--- config.mk ---
export PLATFORM = asap7
export DESIGN_NAME = dic_disp_tx
export DESIGN_NICKNAME = d
export VERILOG_FILES = /design/src/rtl/dic_pkg.sv /design/src/rtl/dic_bcd2ascii.sv /design/src/rtl/dic_disp_tx.sv
export SDC_FILE = /design/constraint.sdc
export NUM_CORES = 1
export LEC_CHECK = 0
export BUFFER_PORTS_ARGS = -buffer_cell BUFx3_ASAP7_75t_R
export CORE_ASPECT_RATIO = 1.4
export CORE_MARGIN = 1
export CORE_UTILIZATION = 30
export CORNER = BC
export DETAILED_ROUTE_END_ITERATION = 6
export SYNTH_ARGS = -nofsm -noshare
export SYNTH_HDL_FRONTEND = slang
export SYNTH_SLANG_ARGS = --single-unit
--- constraint.sdc ---
# times in ps, capacitances in fF
create_clock -name clk -period 200 [get_ports clk]
set_input_delay 40 -clock clk [delete_from_list [all_inputs] [get_ports clk]]
set_output_delay 40 -clock clk [all_outputs]
set_load 5 [all_outputs]
--- src/rtl/dic_pkg.sv ---
// Shared definitions for the dic display transmitter.
// Holds ASCII constants, the transmit FSM state type, the base frame length
// and the snapshot record captured at the start of each frame.
package dic_pkg;

    localparam logic [7:0] CHR_0     = 8'h30;
    localparam logic [7:0] CHR_COLON = 8'h3A;
    localparam logic [7:0] CHR_SPACE = 8'h20;
    localparam logic [7:0] CHR_QMARK = 8'h3F;
    localparam logic [7:0] CHR_T     = 8'h54;
    localparam logic [7:0] CHR_A     = 8'h41;
    localparam logic [7:0] CHR_R     = 8'h52;
    localparam logic [7:0] CHR_S     = 8'h53;
    localparam logic [7:0] CHR_AT    = 8'h40;
    localparam logic [7:0] CHR_CR    = 8'h0D;
    localparam logic [7:0] CHR_LF    = 8'h0A;

    // Characters in a frame without the optional trailing LF.
    localparam int unsigned FRAME_LEN_BASE = 9;

    typedef enum logic [1:0] {
        IDLE,
        LOAD,
        SEND,
        DONE
    } tx_state_t;

    // Everything a frame is built from, frozen when the frame starts.
    typedef struct packed {
        logic [3:0] mtens;
        logic [3:0] mones;
        logic [3:0] stens;
        logic [3:0] sones;
        logic       run;
        logic       alarm_ena;
        logic       ld_time;
        logic       ld_alarm;
    } snap_t;

endpackage

--- src/rtl/dic_bcd2ascii.sv ---
// Combinational BCD digit to ASCII converter.
// Ports:
//   bcd   - 4-bit BCD digit
//   ascii - '0'..'9' for digits 0..9, '?' for 10..15
module dic_bcd2ascii
    import dic_pkg::*;
(
    input  logic [3:0] bcd,
    output logic [7:0] ascii
);

    always_comb begin
        if (bcd <= 4'd9) begin
            ascii = CHR_0 + {4'h0, bcd};
        end else begin
            ascii = CHR_QMARK;
        end
    end

endmodule

--- src/rtl/dic_disp_tx.sv ---
// Serialises a snapshot of the clock/alarm state as an ASCII status line
// ("MM:SS XY\r", optionally followed by "\n") over a byte valid/ready link.
// Ports:
//   clk, rst            - clock, synchronous active-low reset
//   send_req            - request one frame (coalesced while busy)
//   mtens/mones/stens/sones - BCD digits to report
//   dicRun, alarm_ena, ld_time, ld_alarm - mode flags to report
//   tx_ready            - UART transmitter accepts a byte this cycle
//   tx_data, tx_valid   - byte offered to the UART
//   busy                - frame bytes are being offered
//   frame_done          - one-cycle pulse after the last byte is accepted
module dic_disp_tx
    import dic_pkg::*;
#(
    parameter bit EOL_LF = 1'b0
) (
    input  logic       clk,
    input  logic       rst,
    input  logic       send_req,
    input  logic [3:0] mtens,
    input  logic [3:0] mones,
    input  logic [3:0] stens,
    input  logic [3:0] sones,
    input  logic       dicRun,
    input  logic       alarm_ena,
    input  logic       ld_time,
    input  logic       ld_alarm,
    input  logic       tx_ready,
    output logic [7:0] tx_data,
    output logic       tx_valid,
    output logic       busy,
    output logic       frame_done
);

    localparam int unsigned FRAME_LEN = FRAME_LEN_BASE + (EOL_LF ? 1 : 0);
    localparam logic [3:0]  LAST_IDX  = 4'(FRAME_LEN - 1);

    tx_state_t  state;
    logic [3:0] idx;
    logic       pending;
    snap_t      snap;

    logic [7:0] mtens_chr, mones_chr, stens_chr, sones_chr;
    logic [7:0] status_chr, alarm_chr, frame_chr;
    logic [3:0] sel;

    dic_bcd2ascii u_mtens (.bcd(snap.mtens), .ascii(mtens_chr));
    dic_bcd2ascii u_mones (.bcd(snap.mones), .ascii(mones_chr));
    dic_bcd2ascii u_stens (.bcd(snap.stens), .ascii(stens_chr));
    dic_bcd2ascii u_sones (.bcd(snap.sones), .ascii(sones_chr));

    always_comb begin
        if (snap.ld_time) begin
            status_chr = CHR_T;
        end else if (snap.ld_alarm) begin
            status_chr = CHR_A;
        end else if (snap.run) begin
            status_chr = CHR_R;
        end else begin
            status_chr = CHR_S;
        end
        alarm_chr = snap.alarm_ena ? CHR_AT : CHR_SPACE;
    end

    // LOAD fetches character 0; in SEND the mux looks one ahead so the next
    // byte can be registered on the accepting edge without a bubble.
    assign sel = (state == SEND) ? idx + 4'd1 : 4'd0;

    always_comb begin
        case (sel)
            4'd0:    frame_chr = mtens_chr;
            4'd1:    frame_chr = mones_chr;
            4'd2:    frame_chr = CHR_COLON;
            4'd3:    frame_chr = stens_chr;
            4'd4:    frame_chr = sones_chr;
            4'd5:    frame_chr = CHR_SPACE;
            4'd6:    frame_chr = status_chr;
            4'd7:    frame_chr = alarm_chr;
            4'd8:    frame_chr = CHR_CR;
            default: frame_chr = CHR_LF;
        endcase
    end

    always_ff @(posedge clk) begin
        if (!rst) begin
            state      <= IDLE;
            idx        <= 4'd0;
            pending    <= 1'b0;
            snap       <= '0;
            tx_data    <= 8'h00;
            tx_valid   <= 1'b0;
            busy       <= 1'b0;
            frame_done <= 1'b0;
        end else begin
            frame_done <= 1'b0;
            unique case (state)
                IDLE: begin
                    if (send_req || pending) begin
                        snap    <= '{mtens: mtens, mones: mones, stens: stens, sones: sones,
                                     run: dicRun, alarm_ena: alarm_ena,
                                     ld_time: ld_time, ld_alarm: ld_alarm};
                        idx     <= 4'd0;
                        pending <= 1'b0;
                        state   <= LOAD;
                    end
                end
                LOAD: begin
                    if (send_req) pending <= 1'b1;
                    tx_data  <= frame_chr;
                    tx_valid <= 1'b1;
                    busy     <= 1'b1;
                    state    <= SEND;
                end
                SEND: begin
                    if (send_req) pending <= 1'b1;
                    if (tx_ready) begin
                        if (idx == LAST_IDX) begin
                            tx_valid   <= 1'b0;
                            busy       <= 1'b0;
                            frame_done <= 1'b1;
                            state      <= DONE;
                        end else begin
                            idx     <= idx + 4'd1;
                            tx_data <= frame_chr;
                        end
                    end
                end
                DONE: begin
                    if (send_req) pending <= 1'b1;
                    state <= IDLE;
                end
                default: state <= IDLE;
            endcase
        end
    end

endmodule

==> impl_results.md, run 1 <==
* Cells after synthesis at 211
* Initial DRC count at 30
* LEAKAGE at 20.0 nW
* DRC violations left at 0
* CP Capture Type: flip-flop
* Setup_tns at 0 ps
* Critical path data arrival time at 218 ps
* Synthesized area at 27.3 µm²
* Syn_nets at 235
* Fin crit period at 189 ps
* Die height at 13.3 µm
* DRT Wirelength at 544 µm
* Worst Hold Class: in2reg
* # clock sinks at 36
* Dpl cells at 317
* Final hold violation count at 0
* Worst Setup Start Kind: flip-flop
* Global-route wire length before repair at 886 µm
* Root Buffer: BUFx4
* VDD IR max at 5.01 mV
* Final setup viols at 0
* Fmax at 5300 MHz
* N_diodes at 0
* H-Tree Depth at 2
* Starting density of the core at 30.8%
* Worst skew pair latency at 42 ps
* Row count at 41
* Outcome: finished, final reports clean
* Post-route clock skew at 1.87 ps
* Gr usage total at 5.31%
* Final GP Congestion at 0.552
* Grt ovf at 0
* Die X-Extent at 10.1 µm
* Synthesized area per cell at 0.129 µm²
* Slew @ Worst Pin at 56.7 ps
* Detail Route Antenna Nets at 0
* Non-Filler Instances at 325
* PD cells at 22,700 nW/µm²
* Post-CTS Setup Bufs at 0
* Max-slew violations at 0
* DR vias/cell at 6.01
* Area of the core at 88.5 µm²
* Cell variety after synth at 31
* Pin count of the biggest net entering global routing at 32
* Vias in the first global route at 1,867
* Critical-path maximum fanout at 9
* Number of buffers created by CTS at 5
* Hold Buf Count CTS at 0
* Final period utilization at 94.3%
* Buffers added on ports at 33
* Boundary Pins at 35
* Avg WL per Cell at 1.67 µm
* Nets at 266
* Setup CP Type: reg2reg
* Post-CTS sizing at 0
* Fraction of layout cells with a size suffix above 1 at 45.7%
* Pre-Repair DR Iteration Count at 3
* Dpl hpwl at 417 µm
* Flop-to-flop setup slack at 11 ps
* Vias at 1,953
* Syn. warnings at 1
* Unrepaired setup endpoints after global routing: false
* Worst slew margin at 82.3%
* Clock buffer depth at 2
* Count of state elements after synthesis at 36
* Die ar. at 133 µm²
* Maxcap violations at 0
* CTS tree: done
* Clock-pin slew on the worst setup and hold paths at 17 ps
* Critical Path RT at 229 ps
* Register area share after synthesis at 38.5%
* Area Growth Syn to Fin at 20.7%
synthesized netlist by cell type, drive strengths merged:
master,instances,share of area [%]
AND2,7,2.2
AND3,10,3.2
AND4,5,1.9
AO21,11,3.5
AO32,1,0.43
AOI21,2,0.86
AOI211,1,0.64
AOI221,4,3.0
BUF,16,5.1
DFFHQN,36,39
INV,22,3.8
NAND2,26,8.6
NOR2,1,0.32
OA21,19,7.1
OA211,26,11
OA22,2,1.1
OA222,1,0.64
OAI21,6,2.6
OAI22,1,0.54
OR2,3,0.96
OR3,4,1.3
OR4,4,1.5
OR5,2,0.86
TIELO,1,0.16
state kept, by name, indices dropped and copies added (netlist names):
name and flops:
pending 1, busy 1, state 2, idx 4
tx_data 7, snap 20, frame_done 1
worst paths after layout:
check                                 from         end  cells after the start
worst max register to register      idx[1]  tx_data[2]                      5
worst min register to register  tx_data[0]  tx_data[0]                      1
worst min-delay path              sones[0]     snap[4]                      2
worst max-delay path                idx[1]  tx_data[2]                      5
through the flow:
stage	cell area, µm²	worst slack, ps	power [mW]	util (%)	hold slack [ps]
after CTS	32.9	12.7	0.752	37.2	15.0
final	32.9	11.4	0.747	37.2	16.0
after global routing	32.9	6.48	0.770	37.2	13.2
after detailed placement	31.8	17.6	0.523	35.9	43.0
after floorplan	27.3	28.2	0.487	-	40.7
after global placement	31.8	18.7	0.523	35.9	43.3
per-layer routing:
layer  routed length [µm]  up-vias  global-route usage, %
M1                      -      809                      -
M2                    204     1026                   10.5
M3                    277       96                   10.9
M4                     38       22                   1.91
M5                     24        0                   2.66
M6                      0        0                      0
M7                      0        -                      0
placed cells by master (no fill, tap or decap), types with 5 or more instances in the layout:
cell	count
AND2x2	7
AND3x1	10
AND4x1	5
AO21x1	11
BUFx3	39
BUFx4	5
DFFHQNx1	36
INVx1	19
NAND2x1	25
OA211x2	26
OA21x2	19
OAI21x1	6
critical path, cell delays in order, from the launching register on:
cell and delay (ps):
DFFHQNx1 59, NAND2x1 13, OR3x2 31, AO21x1 27, OA211x2 33, AOI221x1 11
layout make-up:
cell class / count / area [µm²]
fill: 449 / 55.6
multi-input combinational: 136 / 14.3
sequential: 36 / 10.5
timing repair buffer: 40 / 3.56
tap: 82 / 2.39
clock buffer: 8 / 1.09
inverter: 22 / 1.04
tie: 1 / 0.0437
report_power, final:
part | internal [mW] | switching, mW
Clock | 0.139 | 0.0938
Sequential | 0.310 | 0.0303
Combinational | 0.0929 | 0.0810
Total | 0.541 | 0.205
cells by family after synthesis:
| logic type | share of synthesized area (%) |
|---|---|
| compound gates | 31.5 |
| simple gates | 20.9 |
| buf+inv | 8.94 |
| flops | 38.5 |
| other cells | 0.161 |
No activity file was read; power rests on OpenSTA's default activity.
==> run 2, diff against run 1 <==
==> constraint.sdc (replaced) <==
# times in ps, capacitances in fF
create_clock -name clk -period 220 [get_ports clk]
set_input_delay 44 -clock clk [delete_from_list [all_inputs] [get_ports clk]]
set_output_delay 44 -clock clk [all_outputs]
set_load 5 [all_outputs]
==> run 2 against run 1 <==
  * Total power decreased by 16%
  * Global-route usage shrank 0.089 points
  * Sequential share of layout area up 0.80 points
  * Non-clock buffer count shrank 6
  * Cell area decreased by 2.4%
  * Critical path type unchanged
  * Largest power group unchanged
==> impl_results.md, run 2 (synthesized netlist as in run 1, its figures left out) <==
* Outcome: finished, final reports clean (unchanged)
* Setup CP Type: reg2reg (unchanged)
* Die X-Extent at 10.1 µm (unchanged)
* Critical Path RT at 251 ps (was 229 ps)
* Vias in the first global route at 1,881 (was 1,867)
* DR vias/cell at 6.07 (was 6.01)
* Die ar. at 133 µm² (unchanged)
* H-Tree Depth at 2 (unchanged)
* Fraction of layout cells with a size suffix above 1 at 44.3% (was 45.7%)
* Vias at 1,936 (was 1,953)
* Pin count of the biggest net entering global routing at 41 (was 32)
* CTS tree: done (unchanged)
* CP Capture Type: flip-flop (unchanged)
* Setup_tns at 0 ps (unchanged)
* Avg WL per Cell at 1.69 µm (was 1.67 µm)
* Top Registers: snap: 20 flops, tx_data: 7 flops, idx: 4 flops (unchanged)
* Area of the core at 88.5 µm² (unchanged)
* Post-route core utilization at 36.3% (was 37.2%)
* Final hold violation count at 0 (unchanged)
* Post-route clock skew at 2.88 ps (was 1.87 ps)
* Largest reg by FF count: snap (unchanged)
* Final period utilization at 88.4% (was 94.3%)
* Max-slew violations at 0 (unchanged)
* Critical Path Slowest Stage Cell: DFFHQNx1 (unchanged)
* Boundary Pins at 35 (unchanged)
* Most frequent cells in the layout: DFFHQNx1, BUFx3, OA211x2 (was BUFx3, DFFHQNx1, OA211x2)
* Commonest non-fill, non-tap cell in the layout: DFFHQNx1 (was BUFx3)
* VDD IR max at 3.95 mV (was 5.01 mV)
* Fillers at 472 (was 449)
* LEAKAGE at 19.0 nW (was 20.0 nW)
* Worst path cell trace: INVx1 > OR3x2 > AO21x1 > OA211x2 > AOI221x1 (was NAND2x1 > OR3x2 > AO21x1 > OA211x2 > AOI221x1)
* Gr usage total at 5.22% (was 5.31%)
* DRT Wirelength at 540 µm (was 544 µm)
* Cell family with most CP delay: compound AO/OA/AOI/OAI gates (unchanged)
* Fmax at 5140 MHz (was 5300 MHz)
* Worst skew pair latency at 42 ps (about the same)
* Worst slew margin at 77.6% (was 82.3%)
* Critical path buffers and inverters at 1 (was 0)
* Buffers added on ports at 33 (unchanged)
* Global-route wire length before repair at 874 µm (was 886 µm)
* N_diodes at 0 (unchanged)
* Number of buffers created by CTS at 5 (unchanged)
* PD cells at 19,600 nW/µm² (was 22,700 nW/µm²)
* Max reg flops at 20 (unchanged)
* Detail Route Antenna Nets at 0 (unchanged)
* Dpl hpwl at 404 µm (was 417 µm)
* Initial DRC count at 33 (was 30)
* DRC violations left at 0 (unchanged)
* Slew @ Worst Pin at 71.7 ps (was 56.7 ps)
* Nets at 260 (was 266)
* Die height at 13.3 µm (unchanged)
* Critical path data arrival time at 225 ps (was 218 ps)
* Area Growth Syn to Fin at 17.8% (was 20.7%)
* Critical-path maximum fanout at 8 (was 9)
* Unrepaired setup endpoints after global routing: false (unchanged)
* Fin crit period at 194 ps (was 189 ps)
* Pre-Repair DR Iteration Count at 4 (was 3)
* Clock-pin slew on the worst setup and hold paths at 18 ps (was 17 ps)
* Row count at 41 (unchanged)
* Maxcap violations at 0 (unchanged)
* Post-CTS Setup Bufs at 0 (unchanged)
* Worst Setup Start Kind: flip-flop (unchanged)
* Final GP Congestion at 0.536 (was 0.552)
* Crit-path max cell delay at 64 ps (was 59 ps)
* Worst Hold Class: in2reg (unchanged)
* Clock buffer depth at 2 (unchanged)
* Final setup viols at 0 (unchanged)
* Root Buffer: BUFx4 (unchanged)
* Hold Buf Count CTS at 0 (unchanged)
* Grt ovf at 0 (unchanged)
* Starting density of the core at 30.8% (unchanged)
* # clock sinks at 36 (unchanged)
* Post-CTS sizing at 0 (unchanged)
-- run 2: power breakdown --
part / switching (mW) / total, mW / internal, mW
Clock: 0.0871 / 0.166 / 0.0786
Combinational: 0.0723 / 0.154 / 0.0818
Sequential: 0.0279 / 0.309 / 0.281
-- run 2: final cells by class --
class	instances	area (µm²)	area share (%)
Sequential cell	36	10.5	32.7
Inverter	22	1.04	3.23
Clock inverter	1	0.0729	0.227
Multi-Input combinational cell	136	14.3	44.5
Clock buffer	7	0.744	2.32
Tap cell	82	2.39	7.45
Timing Repair Buffer	34	3.03	9.45
Tie cell	1	0.0437	0.136
-- run 2: through the flow --
stage	cells	power [mW]	instance area, µm²	hold slack (ps)	setup slack, ps
3_5_place_dp	311	0.472	31.3	42.5	31.7
6_report	319	0.629	32.1	19.8	25.5
2_1_floorplan	211	0.443	27.3	40.7	48.2
3_3_place_gp	311	0.472	31.3	43.0	33.0
4_1_cts	319	0.632	32.1	19.1	28.3
5_1_grt	319	0.649	32.1	17.5	21.3
-- run 2: routing by layer --
metal | up-vias | share of wire (%) | global-route usage (%) | wire length [µm]
M7 | - | 0 | 0 | 0
M6 | 0 | 0 | 0 | 0
M5 | 0 | 4.8 | 2.45 | 26
M4 | 22 | 7.0 | 1.88 | 38
M3 | 74 | 51 | 10.7 | 274
M2 | 1043 | 37 | 10.4 | 201
M1 | 797 | - | - | -
-- run 2: worst paths after layout --
kind                            startpoint    endpoint  slack (ps)  depth (start not counted)
worst max-delay path                idx[2]  tx_data[2]          26                          5
worst min-delay path             alarm_ena     snap[2]          20                          2
worst max register to register      idx[2]  tx_data[2]          26                          5
worst min register to register  tx_data[4]  tx_data[4]          43                          1
-- run 2: worst reg2reg max path, delay by kind of cell, from the launching register on --
kind,cells,stage delay (ps)
buffers and inverters,1,15
AOI/OAI and AO/OA,3,73
DFF,1,64
and+or+nand+nor,1,32
==> run 3, diff against run 2 <==
--- a/config.mk
+++ b/config.mk
@@ -10,6 +10,7 @@
 export CORE_MARGIN = 1
 export CORE_UTILIZATION = 30
 export CORNER = BC
+export CTS_BUF_LIST = BUFx16f_ASAP7_75t_R
 export DETAILED_ROUTE_END_ITERATION = 6
 export SYNTH_ARGS = -nofsm -noshare
 export SYNTH_HDL_FRONTEND = slang
==> constraint.sdc (replaced) <==
# times in ps, capacitances in fF
create_clock -name clk -period 230 [get_ports clk]
set_input_delay 46 -clock clk [delete_from_list [all_inputs] [get_ports clk]]
set_output_delay 46 -clock clk [all_outputs]
set_load 5 [all_outputs]
==> run 3 against run 2 <==
  * Wire length is 0.93% higher
  * Sequential power is 3% lower
  * Cell count did not move
  * Total power rose by 20%
  * Setup slack better by 13 ps
  * Fmax up 1.5%
  * Critical path type unchanged
  * Critical endpoint is now tx_data[3]
  * Largest cell class unchanged
  * Highest routed layer unchanged
==> impl_results.md, run 3 (synthesized netlist as in run 1, its figures left out) <==
* VDD IR max at 5.44 mV (was 3.95 mV)
* N_diodes at 0 (unchanged)
* Boundary Pins at 35 (unchanged)
* Fin crit period at 192 ps (was 194 ps)
* Starting density of the core at 30.8% (unchanged)
* Fraction of layout cells with a size suffix above 1 at 44.3% (unchanged)
* Global Route M2 Usage at 10.6% (was 10.4%)
* Avg WL per Cell at 1.71 µm (was 1.69 µm)
* PD cells at 22,800 nW/µm² (was 19,600 nW/µm²)
* Gr usage total at 5.21% (was 5.22%)
* Row count at 41 (unchanged)
* Setup CP Type: reg2reg (unchanged)
* Final GP Congestion at 0.536 (about the same)
* Final setup viols at 0 (unchanged)
* Critical Path RT at 249 ps (was 251 ps)
* Worst Hold Class: in2reg (unchanged)
* Final hold violation count at 0 (unchanged)
* Area Growth Syn to Fin at 21.3% (was 17.8%)
* Post-CTS sizing at 0 (unchanged)
* H-Tree Depth at 2 (unchanged)
* Post-Layout Inst Area at 33.1 µm² (was 32.1 µm²)
* Area of the core at 88.5 µm² (unchanged)
* CTS tree: done (unchanged)
* Slew @ Worst Pin at 72.1 ps (was 71.7 ps)
* Vias at 1,906 (was 1,936)
* Hold Buf Count CTS at 0 (unchanged)
* Die X-Extent at 10.1 µm (unchanged)
* Outcome: finished, final reports clean (unchanged)
* Max reg flops at 20 (unchanged)
* Final period utilization at 83.3% (was 88.4%)
* Final WS setup at 38.4 ps (was 25.5 ps)
* Maxcap violations at 0 (unchanged)
* M3 Use GR at 10.6% (was 10.7%)
* DR vias/cell at 5.97 (was 6.07)
* Number of buffers created by CTS at 5 (unchanged)
* Dpl hpwl at 400 µm (was 404 µm)
* Clock-pin slew on the worst setup and hold paths at 8 ps (was 18 ps)
* Vias in the first global route at 1,840 (was 1,881)
* Nets at 260 (unchanged)
* Most frequent cells in the layout: DFFHQNx1, BUFx3, OA211x2 (unchanged)
* LEAKAGE at 20.1 nW (was 19.0 nW)
* Buffers added on ports at 33 (unchanged)
* CP Capture Type: flip-flop (unchanged)
* Initial DRC count at 27 (was 33)
* Top Registers: snap: 20 flops, tx_data: 7 flops, idx: 4 flops (unchanged)
* Dpl ws at 42.3 ps (was 31.7 ps)
* Area of the multi-input gates at 14.3 µm² (unchanged)
* M4 Track Usage GR at 2.00% (was 1.88%)
* Detail Route Antenna Nets at 0 (unchanged)
* Grt ovf at 0 (unchanged)
* Die height at 13.3 µm (unchanged)
* Unrepaired setup endpoints after global routing: false (unchanged)
* Critical path data arrival time at 211 ps (was 225 ps)
* Fmax at 5220 MHz (was 5140 MHz)
* Clock buffer depth at 2 (unchanged)
* DRT Wirelength at 545 µm (was 540 µm)
* Post-route clock skew at 1.83 ps (was 2.88 ps)
* Most Crowded Layer GR: M2 (was M3)
* # clock sinks at 36 (unchanged)
* Max-slew violations at 0 (unchanged)
* Fillers at 457 (was 472)
* DRC violations left at 0 (unchanged)
* Worst hold margin at 33.9 ps (was 19.8 ps)
* Register area at 10.5 µm² (unchanged)
* Worst Setup Start Kind: flip-flop (unchanged)
* Pre-Repair DR Iteration Count at 4 (unchanged)
* Post-CTS Setup Bufs at 0 (unchanged)
* Worst slew margin at 77.5% (was 77.6%)
* Global-route wire length before repair at 874 µm (unchanged)
* Setup_tns at 0 ps (unchanged)
* Commonest non-fill, non-tap cell in the layout: DFFHQNx1 (unchanged)
* Pin count of the biggest net entering global routing at 41 (unchanged)
* Worst skew pair latency at 32 ps (was 42 ps)
* Largest reg by FF count: snap (unchanged)
* Post-DP Area at 31.3 µm² (unchanged)
* Root Buffer: BUFx16f (was BUFx4)
* Die ar. at 133 µm² (unchanged)
* Critical-path maximum fanout at 8 (unchanged)
[run 3: changes by cell type in the layout (fill, tap and decap cells not counted)]
cell	delta
BUFx4f	-2
BUFx16f	+5
INVx2	+2
BUFx4	-5
[run 3: per-stage QoR]
stage	total power [mW]	util, %	std cells
CTS	0.758	37.4	319
finish	0.755	37.4	319
floorplan	0.424	-	211
global route	0.774	37.4	319
detailed placement	0.451	35.3	311
global placement	0.452	35.3	311
[run 3: worst max-delay path: stages, from the launching register on]
cell and delay, ps:
DFFHQNx1 62, INVx4 13, OR5x1 42, OA22x2 22, OA211x2 27, AOI221x1 11
[run 3: final timing paths]
path	from	end	depth (start not counted)	slack (ps)
min reg2reg	tx_data[4]	tx_data[4]	1	43
min	mones[0]	snap[12]	2	34
max reg2reg	idx[3]	tx_data[3]	5	38
max	idx[3]	tx_data[3]	5	38
[run 3: layout make-up]
type                    instances  area share (%)
multi-input cells             136            43.2
flip-flops and latches         36            31.7
repair buffers                 34            9.17
well taps                      82            7.23
clock buffers                   5            4.85
inverters                      22            3.13
clock inverters                 3           0.573
tie cells                       1           0.132
[run 3: layer usage]
| layer | wire [µm] | share of wire, % | vias up |
|---|---|---|---|
| M4 | 35 | 6.4 | 20 |
| M5 | 22 | 4.0 | 0 |
| M3 | 277 | 51 | 66 |
| M1 | - | - | 797 |
| M7 | 0 | 0 | - |
| M2 | 209 | 38 | 1023 |
| M6 | 0 | 0 | 0 |
[run 3: where the power goes]
group	internal [mW]	total, mW	switching (mW)
sequential	0.272	0.299	0.0265
clock	0.202	0.309	0.106
combinational	0.0783	0.148	0.0695
total	0.553	0.755	0.202
